### config.mk
export PLATFORM = ihp-sg13g2
export DESIGN_NAME = fetch_unit_flat
export DESIGN_NICKNAME = d
export VERILOG_FILES = /design/src/rtl/fetch_unit_if.sv /design/src/rtl/fetch_unit.sv /design/src/flat_wrapper.sv
export SDC_FILE = /design/constraint.sdc
export NUM_CORES = 1
export LEC_CHECK = 0
export BUFFER_PORTS_ARGS = -buffer_cell sg13g2_buf_1
export CAP_MARGIN = 20
export CORE_MARGIN = 20
export CORE_UTILIZATION = 55
export CTS_CLUSTER_DIAMETER = 60
export DETAILED_ROUTE_END_ITERATION = 6
export HOLD_SLACK_MARGIN = 0.08
export PLACE_DENSITY = 0.82
export SYNTH_ARGS = -nofsm -noshare
export SYNTH_HDL_FRONTEND = slang
export SYNTH_SLANG_ARGS = --single-unit
### constraint.sdc
create_clock -name clk -period 1.5 [get_ports clk]
set_input_delay 0.225 -clock clk [delete_from_list [all_inputs] [get_ports clk]]
set_output_delay 0.225 -clock clk [all_outputs]
set_load 0.1 [all_outputs]
### src/rtl/fetch_unit_if.sv
// fetch_unit_if: bundles the fetch stage's external buses.
//   Instruction memory : imem_addr (out of fetch), imem_rdata (into fetch)
//   Redirect from EX   : redirect_valid, redirect_pc (into fetch)
//   Decode handshake   : id_valid, id_instr, id_pc (out of fetch), id_ready (into fetch)
//   Status             : misalign (out of fetch)
// The master modport is the fetch unit's view; slave is the surrounding
// pipeline/memory view.
interface fetch_unit_if;
  logic [31:0] imem_addr;
  logic [31:0] imem_rdata;
  logic        redirect_valid;
  logic [31:0] redirect_pc;
  logic        id_valid;
  logic        id_ready;
  logic [31:0] id_instr;
  logic [31:0] id_pc;
  logic        misalign;

  modport master (
    output imem_addr,
    input  imem_rdata,
    input  redirect_valid,
    input  redirect_pc,
    output id_valid,
    input  id_ready,
    output id_instr,
    output id_pc,
    output misalign
  );

  modport slave (
    input  imem_addr,
    output imem_rdata,
    output redirect_valid,
    output redirect_pc,
    input  id_valid,
    output id_ready,
    input  id_instr,
    input  id_pc,
    input  misalign
  );
endinterface

### src/rtl/fetch_unit.sv
// fetch_unit: instruction-fetch stage.
// Owns the PC, presents it as the word-aligned fetch address to a
// combinational instruction memory, captures {pc, instruction} into a small
// prefetch FIFO and hands the head entry to decode over valid/ready.
// A redirect from execute flushes the FIFO and reloads the PC.
// Ports:
//   clk  - system clock, rising edge
//   rst  - asynchronous active-high reset
//   bus  - fetch_unit_if.master (imem, redirect, decode handshake, misalign)
module fetch_unit #(
  parameter logic [31:0] RESET_PC  = 32'h0000_0000,
  parameter int          BUF_DEPTH = 2
) (
  input  logic         clk,
  input  logic         rst,
  fetch_unit_if.master bus
);

  localparam int PTR_W = (BUF_DEPTH > 1) ? $clog2(BUF_DEPTH) : 1;
  localparam int CNT_W = $clog2(BUF_DEPTH + 1);
  localparam logic [CNT_W-1:0] FULL_COUNT = CNT_W'(BUF_DEPTH);

  // Control state
  logic [31:0]      pc_reg,       pc_next;
  logic [CNT_W-1:0] count_reg,    count_next;
  logic [PTR_W-1:0] rd_ptr_reg,   rd_ptr_next;
  logic [PTR_W-1:0] wr_ptr_reg,   wr_ptr_next;
  logic             misalign_reg, misalign_next;

  // Prefetch storage; read asynchronously at the head so decode sees the
  // entry in the same cycle it becomes valid.
  logic [31:0] buf_pc_reg    [BUF_DEPTH];
  logic [31:0] buf_instr_reg [BUF_DEPTH];

  logic push;
  logic pop;
  logic id_valid_int;

  // A redirect hides the head immediately so no transfer completes in the
  // same cycle the FIFO is being flushed.
  assign id_valid_int = (count_reg != '0) && !bus.redirect_valid;
  assign pop          = id_valid_int && bus.id_ready;
  // Full-and-popping still pushes, keeping one-per-cycle throughput.
  assign push         = !bus.redirect_valid && ((count_reg < FULL_COUNT) || pop);

  assign bus.imem_addr = pc_reg;
  assign bus.id_valid  = id_valid_int;
  assign bus.id_instr  = buf_instr_reg[rd_ptr_reg];
  assign bus.id_pc     = buf_pc_reg[rd_ptr_reg];
  assign bus.misalign  = misalign_reg;

  always_comb begin
    pc_next       = pc_reg;
    count_next    = count_reg;
    rd_ptr_next   = rd_ptr_reg;
    wr_ptr_next   = wr_ptr_reg;
    misalign_next = misalign_reg;

    if (bus.redirect_valid) begin
      pc_next     = {bus.redirect_pc[31:2], 2'b00};
      count_next  = '0;
      rd_ptr_next = '0;
      wr_ptr_next = '0;
      if (bus.redirect_pc[1:0] != 2'b00) begin
        misalign_next = 1'b1;
      end
    end else begin
      if (push) begin
        // 32-bit wrap from FFFF_FFFC to 0 is intentional and unflagged.
        pc_next     = pc_reg + 32'd4;
        wr_ptr_next = wr_ptr_reg + PTR_W'(1);
      end
      if (pop) begin
        rd_ptr_next = rd_ptr_reg + PTR_W'(1);
      end
      case ({push, pop})
        2'b10:   count_next = count_reg + CNT_W'(1);
        2'b01:   count_next = count_reg - CNT_W'(1);
        default: count_next = count_reg;
      endcase
    end
  end

  always_ff @(posedge clk or posedge rst) begin
    if (rst) begin
      pc_reg       <= RESET_PC;
      count_reg    <= '0;
      rd_ptr_reg   <= '0;
      wr_ptr_reg   <= '0;
      misalign_reg <= 1'b0;
    end else begin
      pc_reg       <= pc_next;
      count_reg    <= count_next;
      rd_ptr_reg   <= rd_ptr_next;
      wr_ptr_reg   <= wr_ptr_next;
      misalign_reg <= misalign_next;
    end
  end

  // Payload needs no reset: it is only observable while id_valid=1, and
  // count is cleared by reset.
  generate
    for (genvar gi = 0; gi < BUF_DEPTH; gi++) begin : g_entry
      always_ff @(posedge clk) begin
        if (push && (wr_ptr_reg == PTR_W'(gi))) begin
          buf_pc_reg[gi]    <= pc_reg;
          buf_instr_reg[gi] <= bus.imem_rdata;
        end
      end
    end
  endgenerate

endmodule

### src/flat_wrapper.sv
// flat-port wrapper written by rule: the top's interface ports become plain ports
module fetch_unit_flat 
#(
  parameter logic [31:0] RESET_PC  = 32'h0000_0000,
  parameter int          BUF_DEPTH = 2
)
  (clk, rst, bus_imem_addr, bus_imem_rdata, bus_redirect_valid, bus_redirect_pc, bus_id_valid, bus_id_ready, bus_id_instr, bus_id_pc, bus_misalign);
  fetch_unit_if bus_i ();
  input  logic clk;
  input  logic rst;
  output wire logic [$bits(bus_i.imem_addr)-1:0] bus_imem_addr;
  input wire logic [$bits(bus_i.imem_rdata)-1:0] bus_imem_rdata;
  input wire logic [$bits(bus_i.redirect_valid)-1:0] bus_redirect_valid;
  input wire logic [$bits(bus_i.redirect_pc)-1:0] bus_redirect_pc;
  output wire logic [$bits(bus_i.id_valid)-1:0] bus_id_valid;
  input wire logic [$bits(bus_i.id_ready)-1:0] bus_id_ready;
  output wire logic [$bits(bus_i.id_instr)-1:0] bus_id_instr;
  output wire logic [$bits(bus_i.id_pc)-1:0] bus_id_pc;
  output wire logic [$bits(bus_i.misalign)-1:0] bus_misalign;
  assign bus_imem_addr = bus_i.imem_addr;
  assign bus_i.imem_rdata = bus_imem_rdata;
  assign bus_i.redirect_valid = bus_redirect_valid;
  assign bus_i.redirect_pc = bus_redirect_pc;
  assign bus_id_valid = bus_i.id_valid;
  assign bus_i.id_ready = bus_id_ready;
  assign bus_id_instr = bus_i.id_instr;
  assign bus_id_pc = bus_i.id_pc;
  assign bus_misalign = bus_i.misalign;
  fetch_unit #(.RESET_PC(RESET_PC), .BUF_DEPTH(BUF_DEPTH)) u_core (.clk(clk), .rst(rst), .bus(bus_i));
endmodule
==> results of run 1 <==
==> metal layers <==
metal	wire, um	GRT usage (%)	vias to the layer above	part of all wire, %
Metal5	0	0	-	0
Metal1	-	-	2820	-
Metal4	684	0	0	2.3
Metal3	11900	14.8	102	41
Metal2	16800	27.9	2648	57
==> power groups by stage <==
stage | Clock [mW] | Combinational (mW) | Sequential [mW]
3_3_place_gp | 0 | 3.80 | 7.19
3_5_place_dp | 0 | 3.83 | 7.25
4_1_cts | 4.64 | 3.99 | 7.21
2_1_floorplan | 0 | 2.69 | 7.37
5_1_grt | 4.85 | 4.16 | 7.29
6_report | 4.62 | 4.00 | 7.22
==> logic make-up after synthesis <==
| kind of cell | count (synthesis) | share of synthesized area, % |
|---|---|---|
| other | 2 | 0.109 |
| multiplexers | 184 | 25.1 |
| AO/OA/AOI/OAI | 36 | 2.45 |
| XOR/XNOR | 26 | 2.83 |
| flip-flops | 159 | 58.5 |
| AND/OR/NAND/NOR | 109 | 7.54 |
| buffers and inverters | 55 | 3.50 |
==> cells in the final DEF (no fill, tap or decap), drive strengths merged <==
cell and instances:
dfrbpq 159, and3 2, xnor2 5, xor2 21, nand3 17, nand4 14, or4 6, tiehi 124
and2 5, dlygate4sd3 63, nor4 2, nand2b 1, nor2 9, mux2 184, buf 273, nand2 39
tielo 4, o21ai 34, nor3 5, nor2b 9, inv 7, a21oi 2
==> layout make-up <==
cell class,count,area share [%]
repair buffers,283,17.5
clock buffers,53,8.24
tie cells,128,4.99
clock inverters,1,0.0292
flip-flops and latches,159,41.9
multi-input cells,355,27.1
inverters,6,0.175
==> worst max-delay path, stage by stage (launching register included) <==
cell and delay (ns):
sg13g2_dfrbpq_1 0.22, sg13g2_buf_4 0.15, sg13g2_buf_4 0.15, sg13g2_mux2_1 0.22, sg13g2_buf_8 0.13
==> through the flow <==
| stage | hold WS (ns) | cell area, um2 | util, % |
|---|---|---|---|
| 2_1_floorplan | 0.263 | 14300 | - |
| 3_3_place_gp | 0.273 | 16000 | 68.2 |
| 3_5_place_dp | 0.278 | 16000 | 68.2 |
| 4_1_cts | 0.0861 | 18600 | 79.3 |
| 5_1_grt | 0.105 | 18600 | 79.4 |
| 6_report | 0.0901 | 18600 | 79.4 |
==> worst paths after layout <==
check / from / to / slack (ns)
worst max-delay path: u_core.rd_ptr_reg$_DFFE_PP0P_ / bus_id_pc[17] / 0.04
worst min-delay path: bus_redirect_pc[30] / u_core.bus.imem_addr[30]$_DFFE_PP0P_ / 0.09
worst max register to register: u_core.bus.imem_addr[3]$_DFFE_PP0P_ / u_core.bus.imem_addr[15]$_DFFE_PP0P_ / 0.11
worst min register to register: u_core.buf_pc_reg[1][19]$_DFFE_PP_ / u_core.buf_pc_reg[1][19]$_DFFE_PP_ / 0.28
max in group asynchronous: rst / u_core.bus.imem_addr[21]$_DFFE_PP0P_ / 0.90
min in group asynchronous: rst / u_core.bus.imem_addr[3]$_DFFE_PP0P_ / 0.20
==> what timing repair did <==
item                       4_1_cts  5_1_grt
setup endpoints to repair       41       41
hold buffers                    62        1
gates resized for setup         12        4
hold endpoints to repair        91        1
==> results.cfg, run 1 <==
[timing]
fin_crit_ns = 1.46
worst_slew_pin_slew_ns = 0.476
timing.final.hold_violations = 0
finalMaxSlewViolations = 0
timing.setup.tns_ns = 0
timing.slew.headroom_pct = 81.0
clock.fmax_ghz = 0.687
rsz0062_at_grt = yes
timing.clock.skew_ns = 0.00486
postLayoutSetupSlackWorst_ns = 0.0442
part_of_the_cycle_the_worst_path_needs_pct = 97.1
fanout_violations = 1
finalSetupViolations = 0

[power_and_ir_drop]
power_switching_mw = 4.37
power.total_mw = 15.8
clock_share_of_power_pct = 29.2
power_frac_comb_pct = 25.3
proportion_of_total_power_due_to_net_switching_pct = 27.5
vdd.ir_drop.worst_mv = 10.9
p_per_area_mw_per_mm2 = 851
power_report.internal_total_mw = 11.5
power.static_leakage_nw = 492
p_seq_share_pct = 45.6

[floorplanning]
horiz_die_dim_um = 196
ioPinCount = 166
core_area_mm2 = 0.0234
initial_util_pct = 56.8
standard_cell_row_count = 40
fp.dieArea_mm2 = 0.0383
tap-cell-count = 0
fp.dieH_um = 196

[logic_synthesis]
synth.top_cell.area_share_pct = 58.5
seq_area_frac_synth_pct = 58.5
synth.cells.most_frequent = 184 x sg13g2_mux2_1, 159 x sg13g2_dfrbpq_1, 39 x sg13g2_nand2_1, 34 x sg13g2_o21ai_1, 28 x sg13g2_buf_1
ys_seq_elements = 159
post_synthesis_instance_area_mm2 = 0.0133
syn-instance-count = 571
syn_avg_cell_area_um2 = 23.3
synth_top_cell_by_area = sg13g2_dfrbpq_1
netlist-cell-type-count = 26
synth.top_cells.by_area = sg13g2_dfrbpq_1 58%, sg13g2_mux2_1 25%, sg13g2_o21ai_1 2.3%
synth-warning-count = 1
yosys_most_used_dff = sg13g2_dfrbpq_1
synth_most_common_cell = sg13g2_mux2_1

[clock_tree]
clock_tree.htree_level_count = 5
worst_skew_pair.late_latency_ns = 0.37
cell_chosen_for_the_clock_root = sg13g2_buf_8
cts.sink_count = 159
inserted_clock_buffers = 49
cts.reportedPaths.clkPinSlew_ns = 0.02
tritoncts_clock_tree = built
cts-root-to-sink-buffers = 3
post-cts-setup-buffer-count = 0

[layout]
antenna_cells = 0
final-seq-area_mm2 = 0.00781
largest_register_ffs = 64
final_layout_size_suffix_gt1_share_pct = 14.8
nNetsFinal = 1050
stdcell_count = 985
multi_input_area_mm2 = 0.00505
num-fill-cells = 780
area_growth_syn_to_layout_pct = 39.8

[setup_path]
path_class = flip-flop to primary output
cp.arrival_ns = 1.23
required_ns = 1.27
timing.critical_path.to_type = primary output
worst-r2r-cell-count = 6
setup.worst_path.start_class = flip-flop
worstPathMaxFanout = 8

[worst_hold_path]
min_path_type = primary input to flip-flop
worstHoldPathCells = 3

[drt]
detail_route.vias_per_cell = 5.65
dr_total_vias = 5570
drc_violation_total_after_the_first_tritonroute_iteration = 274
drc_violations = 0
final_antenna_net_count = 0
detailedRoute.firstPassIterationCount = 4
postRouteWirelength_um = 29500
route.detailed.wl_per_inst_um = 29.9

[place]
gp_congestion = 0.586
post-dp-hpwl_um = 20500
placedCellCount = 868
place_ws_ns = 0.0853
place.port_buffers = 161

[grt]
grt_pass1_wl_um = 45000
vias_in_the_first_global_route = 5883
groute.usage.overall_pct = 10.3
grt_antenna_before_repair = 0
grt_start_max_net_pins = 17
gr-total-overflow = 0

[flow_run]
drv.max_cap_violation_count = 0

[status]
failed_checks = max-fanout violations
outcome = complete, but fails checks
No activity file was read; power rests on OpenSTA's default activity.
==> run 2, diff against run 1 <==
--- a/config.mk
+++ b/config.mk
@@ -12,7 +12,7 @@
 export CTS_CLUSTER_DIAMETER = 60
 export DETAILED_ROUTE_END_ITERATION = 6
 export HOLD_SLACK_MARGIN = 0.08
-export PLACE_DENSITY = 0.82
+export PLACE_DENSITY = 0.9
 export SYNTH_ARGS = -nofsm -noshare
 export SYNTH_HDL_FRONTEND = slang
 export SYNTH_SLANG_ARGS = --single-unit
==> results.cfg, run 2 (synthesis gave the netlist of run 1 again) <==
[timing]
rsz0062_at_grt = no
post_route_hold_slack_ns = 0.107
finalSetupViolations = 0
timing.clock.skew_ns = 0.00793
fin_crit_ns = 1.44
part_of_the_cycle_the_worst_path_needs_pct = 95.7
timing.final.hold_violations = 0
finalMaxSlewViolations = 0
timing.slew.headroom_pct = 81.8
timing.setup.tns_ns = 0
fanout_violations = 1
clock.fmax_ghz = 0.697
worst_slew_pin_slew_ns = 0.456

[drt]
drt-metal2-wl_um = 17100
dr_wl_metal4_um = 1130
detail_route.vias_per_cell = 5.71
postRouteWirelength_um = 30700
drc_violations = 0
detailedRoute.firstPassIterationCount = 4
dr_total_vias = 5637
drc_violation_total_after_the_first_tritonroute_iteration = 371
route.detailed.wl_per_inst_um = 31.1
final_antenna_net_count = 0
metal3RoutedLength_um = 12500

[clock_tree]
worst_skew_pair.late_latency_ns = 0.37
cts.reportedPaths.clkPinSlew_ns = 0.03
cell_chosen_for_the_clock_root = sg13g2_buf_8
cts-root-to-sink-buffers = 3
cts.sink_count = 159
tritoncts_clock_tree = built
inserted_clock_buffers = 49
clock_tree.htree_level_count = 5

[status]
failed_checks = max-fanout violations
outcome = complete, but fails checks

[setup_path]
critical_path.cell_chain = buf_1 > mux2_1 > buf_8
timing.critical_path.to_type = primary output
worst_path_bufs_invs = 2
crit_family = buffers and inverters
path_class = flip-flop to primary output
setup.worst_path.start_class = flip-flop
crit_path_start = u_core.rd_ptr_reg$_DFFE_PP0P_
worstPathMaxFanout = 7
cp.arrival_ns = 1.21
required_ns = 1.27
cpMaxStageDelayCell = sg13g2_mux2_1
timing.critical_path.slowest_cell_delay_ns = 0.25
worst_reg2reg_path_startpoint = u_core.bus.imem_addr[9]$_DFFE_PP0P_

[grt]
groute.layer.metal2.usage_pct = 28.4
groute.usage.overall_pct = 10.7
busiest_layer = Metal2
gr-total-overflow = 0
grt_start_max_net_pins = 17
grt_antenna_before_repair = 0
grt_pass1_wl_um = 46000
grt.metal3_usage_pct = 15.5
vias_in_the_first_global_route = 5959
global_route.usage.metal4_pct = 0.289

[place]
place_area_mm2 = 0.0163
gp_congestion = 0.590
post-dp-hpwl_um = 19900
place.port_buffers = 161

[floorplanning]
initial_util_pct = 56.8
ioPinCount = 166
core_area_mm2 = 0.0234
fp.dieH_um = 196
tap-cell-count = 0
standard_cell_row_count = 40
fp.dieArea_mm2 = 0.0383
horiz_die_dim_um = 196

[layout]
area_growth_syn_to_layout_pct = 42.4
final_layout_size_suffix_gt1_share_pct = 15.5
num-fill-cells = 765
multi_input_area_mm2 = 0.00505
layout_commonest_cell = sg13g2_mux2_1
fin_area_mm2 = 0.0190
nNetsFinal = 1054
antenna_cells = 0
final-seq-area_mm2 = 0.00781
largest_register_ffs = 64
highest_count_cells_in_the_layout_ignoring_fill_and_taps = 183 x sg13g2_mux2_1, 148 x sg13g2_dfrbpq_1, 140 x sg13g2_buf_1, 124 x sg13g2_tiehi, 80 x sg13g2_buf_8

[power_and_ir_drop]
power_report.internal_total_mw = 11.7
p_seq_share_pct = 44.9
clock_share_of_power_pct = 28.7
power.static_leakage_nw = 482
power_switching_mw = 4.44
proportion_of_total_power_due_to_net_switching_pct = 27.5
p_per_area_mw_per_mm2 = 850
vdd.ir_drop.worst_mv = 14.8
power_frac_comb_pct = 26.4

[worst_hold_path]
min_path_type = primary input to flip-flop
hold_start = bus_id_ready

[flow_run]
drv.max_cap_violation_count = 0
run 2: changes by cell type in the layout (fill, tap and decap cells not counted):
cell             previous run  this run
sg13g2_mux2_2               0         1
sg13g2_buf_8               50        80
sg13g2_buf_4               44        20
sg13g2_buf_2               21        20
sg13g2_buf_1              142       140
sg13g2_dfrbpq_1           149       148
sg13g2_mux2_1             184       183
sg13g2_dfrbpq_2            10        11
run 2: path summary, 6_finish.rpt:
path,endpoint,slack (ns),cells after the start
max,bus_id_instr[9],0.06,3
min,u_core.count_reg[0]$_DFFE_PP0P_,0.11,3
max reg2reg,u_core.bus.imem_addr[16]$_DFFE_PP0P_,0.11,6
min reg2reg,u_core.buf_pc_reg[1][30]$_DFFE_PP_,0.28,2
max in group asynchronous,u_core.bus.imem_addr[22]$_DFFE_PP0P_,0.87,4
min in group asynchronous,u_core.bus.imem_addr[9]$_DFFE_PP0P_,0.17,2
run 2: power groups by stage:
stage / sequential [mW] / clock [mW] / combinational (mW)
after floorplan: 7.37 / 0 / 2.69
after global placement: 7.20 / 0 / 4.03
after detailed placement: 7.24 / 0 / 4.06
after CTS: 7.21 / 4.63 / 4.21
after global routing: 7.30 / 4.84 / 4.43
final: 7.24 / 4.62 / 4.26
run 2: repair_timing:
action / in CTS / in global routing
gates cloned: 0 / 0
hold buffers: 63 / 0
gates resized for setup: 5 / 8
setup buffers: 0 / 1
hold endpoints to repair: 95 / 0
setup endpoints to repair: 40 / 33
run 2: metal layers:
metal	up-vias	part of all wire (%)
Metal5	-	0
Metal2	2634	56
Metal4	0	3.7
Metal3	165	41
Metal1	2838	-
run 2: cell type report:
cell class                 count  share of cell area, %
clock buffer                  52                   8.05
inverter                       6                  0.172
tie                          128                   4.90
multi-input combinational    355                   26.6
sequential                   159                   41.2
clock inverter                 1                 0.0287
timing repair buffer         287                   19.0
run 2: worst min-delay path, cell delays in order:
cell	delay, ns
sg13g2_buf_1	0.08
sg13g2_nor3_1	0.05
sg13g2_nor2b_1	0.05
run 2: through the flow:
| stage | setup slack (ns) | total power [mW] | std cells | util [%] |
|---|---|---|---|---|
| after global placement | 0.145 | 11.2 | 871 | 69.6 |
| after detailed placement | 0.0615 | 11.3 | 871 | 69.6 |
| final | 0.0645 | 16.1 | 988 | 80.9 |
| after CTS | 0.000393 | 16.1 | 987 | 80.6 |
| after global routing | 0.00278 | 16.6 | 988 | 80.9 |
| after floorplan | 0.00715 | 10.1 | 697 | - |
==> run 3, diff against run 2 <==
--- a/config.mk
+++ b/config.mk
@@ -7,6 +7,7 @@
 export LEC_CHECK = 0
 export BUFFER_PORTS_ARGS = -buffer_cell sg13g2_buf_1
 export CAP_MARGIN = 20
+export CORE_ASPECT_RATIO = 1.75
 export CORE_MARGIN = 20
 export CORE_UTILIZATION = 55
 export CTS_CLUSTER_DIAMETER = 60
==> results.cfg, run 3 (synthesis gave the netlist of run 1 again) <==
[flow_run]
drv.max_cap_violation_count = 0

[layout]
area_growth_syn_to_layout_pct = 41.2
highest_count_cells_in_the_layout_ignoring_fill_and_taps = 184 x sg13g2_mux2_1, 154 x sg13g2_buf_1, 149 x sg13g2_dfrbpq_1, 124 x sg13g2_tiehi, 63 x sg13g2_dlygate4sd3_1
antenna_cells = 0
largest_register_ffs = 64
final_layout_size_suffix_gt1_share_pct = 14.9
num-fill-cells = 761
layout_commonest_cell = sg13g2_mux2_1
nNetsFinal = 1064

[place]
gp_congestion = 0.565
post-dp-hpwl_um = 20500
place_ws_ns = 0.103
place.port_buffers = 161

[grt]
grt_antenna_before_repair = 0
gr-total-overflow = 0
grt_pass1_wl_um = 46500
grt_start_max_net_pins = 17
vias_in_the_first_global_route = 6018
groute.usage.overall_pct = 10.9

[floorplanning]
horiz_die_dim_um = 158
initial_util_pct = 56.8
tap-cell-count = 0
ioPinCount = 166
standard_cell_row_count = 53
core_area_mm2 = 0.0235
fp.dieArea_mm2 = 0.0387
fp.dieH_um = 246

[drt]
drc_violation_total_after_the_first_tritonroute_iteration = 362
drt-metal2-wl_um = 17500
dr_total_vias = 5738
metal3RoutedLength_um = 12400
final_antenna_net_count = 0
dr_wl_metal4_um = 1150
drc_violations = 0
route.detailed.wl_per_inst_um = 31.0
detailedRoute.firstPassIterationCount = 4
postRouteWirelength_um = 31000
detail_route.vias_per_cell = 5.74

[setup_path]
timing.critical_path.slowest_cell_delay_ns = 0.22
path_class = flip-flop to primary output
cpMostUsedCell = sg13g2_buf_4
critical_path.cell_chain = buf_4 > buf_4 > mux2_1 > buf_4
cp.arrival_ns = 1.24
timing.critical_path.to_type = primary output
required_ns = 1.27
cpMaxStageDelayCell = sg13g2_dfrbpq_1
setup.worst_path.start_class = flip-flop
worstPathMaxFanout = 8

[clock_tree]
cts.sink_count = 159
tritoncts_clock_tree = built
worst_skew_pair.late_latency_ns = 0.37
clock_tree.htree_level_count = 5
cell_chosen_for_the_clock_root = sg13g2_buf_8
cts.reportedPaths.clkPinSlew_ns = 0.03
inserted_clock_buffers = 49
post-cts-setup-buffer-count = 0
cts-root-to-sink-buffers = 3

[power_and_ir_drop]
vdd.ir_drop.worst_mv = 12.8
p_per_area_mw_per_mm2 = 850
power.total_mw = 16.0
power.static_leakage_nw = 489

[timing]
fanout_violations = 1
post_route_hold_slack_ns = 0.108
rsz0062_at_grt = yes
timing.setup.tns_ns = 0
clock.fmax_ghz = 0.683
finalMaxSlewViolations = 0
postLayoutSetupSlackWorst_ns = 0.0351
timing.slew.headroom_pct = 81.5
finalSetupViolations = 0
part_of_the_cycle_the_worst_path_needs_pct = 97.7
worst_slew_pin_slew_ns = 0.464
timing.final.hold_violations = 0
timing.clock.skew_ns = 0.00458
fin_crit_ns = 1.46

[status]
failed_checks = max-fanout violations
outcome = complete, but fails checks

[worst_hold_path]
min_path_type = primary input to flip-flop
[run 3: repair_timing]
action / 4_1_cts / 5_1_grt
hold buffers: 63 / 0
endpoints found under the hold margin: 93 / 0
resized for setup: 6 / 10
setup endpoints to repair: 26 / 41
[run 3: worst paths after layout]
check	start	end	slack [ns]	depth (start not counted)
max	u_core.rd_ptr_reg$_DFFE_PP0P_	bus_id_pc[14]	0.04	4
min	bus_imem_rdata[25]	u_core.buf_instr_reg[0][25]$_DFFE_PP_	0.11	2
max reg2reg	u_core.count_reg[1]$_DFFE_PP0P_	u_core.bus.imem_addr[26]$_DFFE_PP0P_	0.08	7
min reg2reg	u_core.buf_pc_reg[1][30]$_DFFE_PP_	u_core.buf_pc_reg[1][30]$_DFFE_PP_	0.29	2
max in group asynchronous	rst	u_core.bus.imem_addr[6]$_DFFE_PP0P_	0.90	3
min in group asynchronous	rst	u_core.wr_ptr_reg$_DFFE_PP0P_	0.29	2
[run 3: area by class of cell]
class                           count  area [um2]  area share, %
Multi-Input combinational cell    355        5050           26.9
Clock buffer                       54        1540           8.19
Sequential cell                   159        7810           41.5
Timing Repair Buffer              297        3440           18.3
Clock inverter                      1        5.44         0.0290
Inverter                            6        32.7          0.174
Tie cell                          128         929           4.94
[run 3: through the flow]
step           utilization [%]  std cells  instance area [um2]
2_1_floorplan                -        697                14300
3_3_place_gp              68.8        882                16200
3_5_place_dp              68.8        882                16200
4_1_cts                   79.9       1000                18800
5_1_grt                   80.1       1000                18800
6_report                  80.1       1000                18800
[run 3: report_power, final]
group	internal, mW	total (mW)	switching [mW]
combinational	1.49	4.11	2.61
clock	3.20	4.65	1.45
sequential	6.84	7.23	0.383
[run 3: worst max-delay path, delay by kind of cell, from the launching register on]
kind / cells / cell delay (ns)
buffers and inverters: 3 / 0.45
multiplexers: 1 / 0.20
flip-flops: 1 / 0.22
[run 3: per-layer routing]
metal   share of wire, %  GRT usage [%]  vias to the layer above
Metal1                 -              -                     2859
Metal2                56           29.4                     2677
Metal3                40           15.1                      202
Metal4               3.7          0.285                        0
Metal5                 0              0                        -
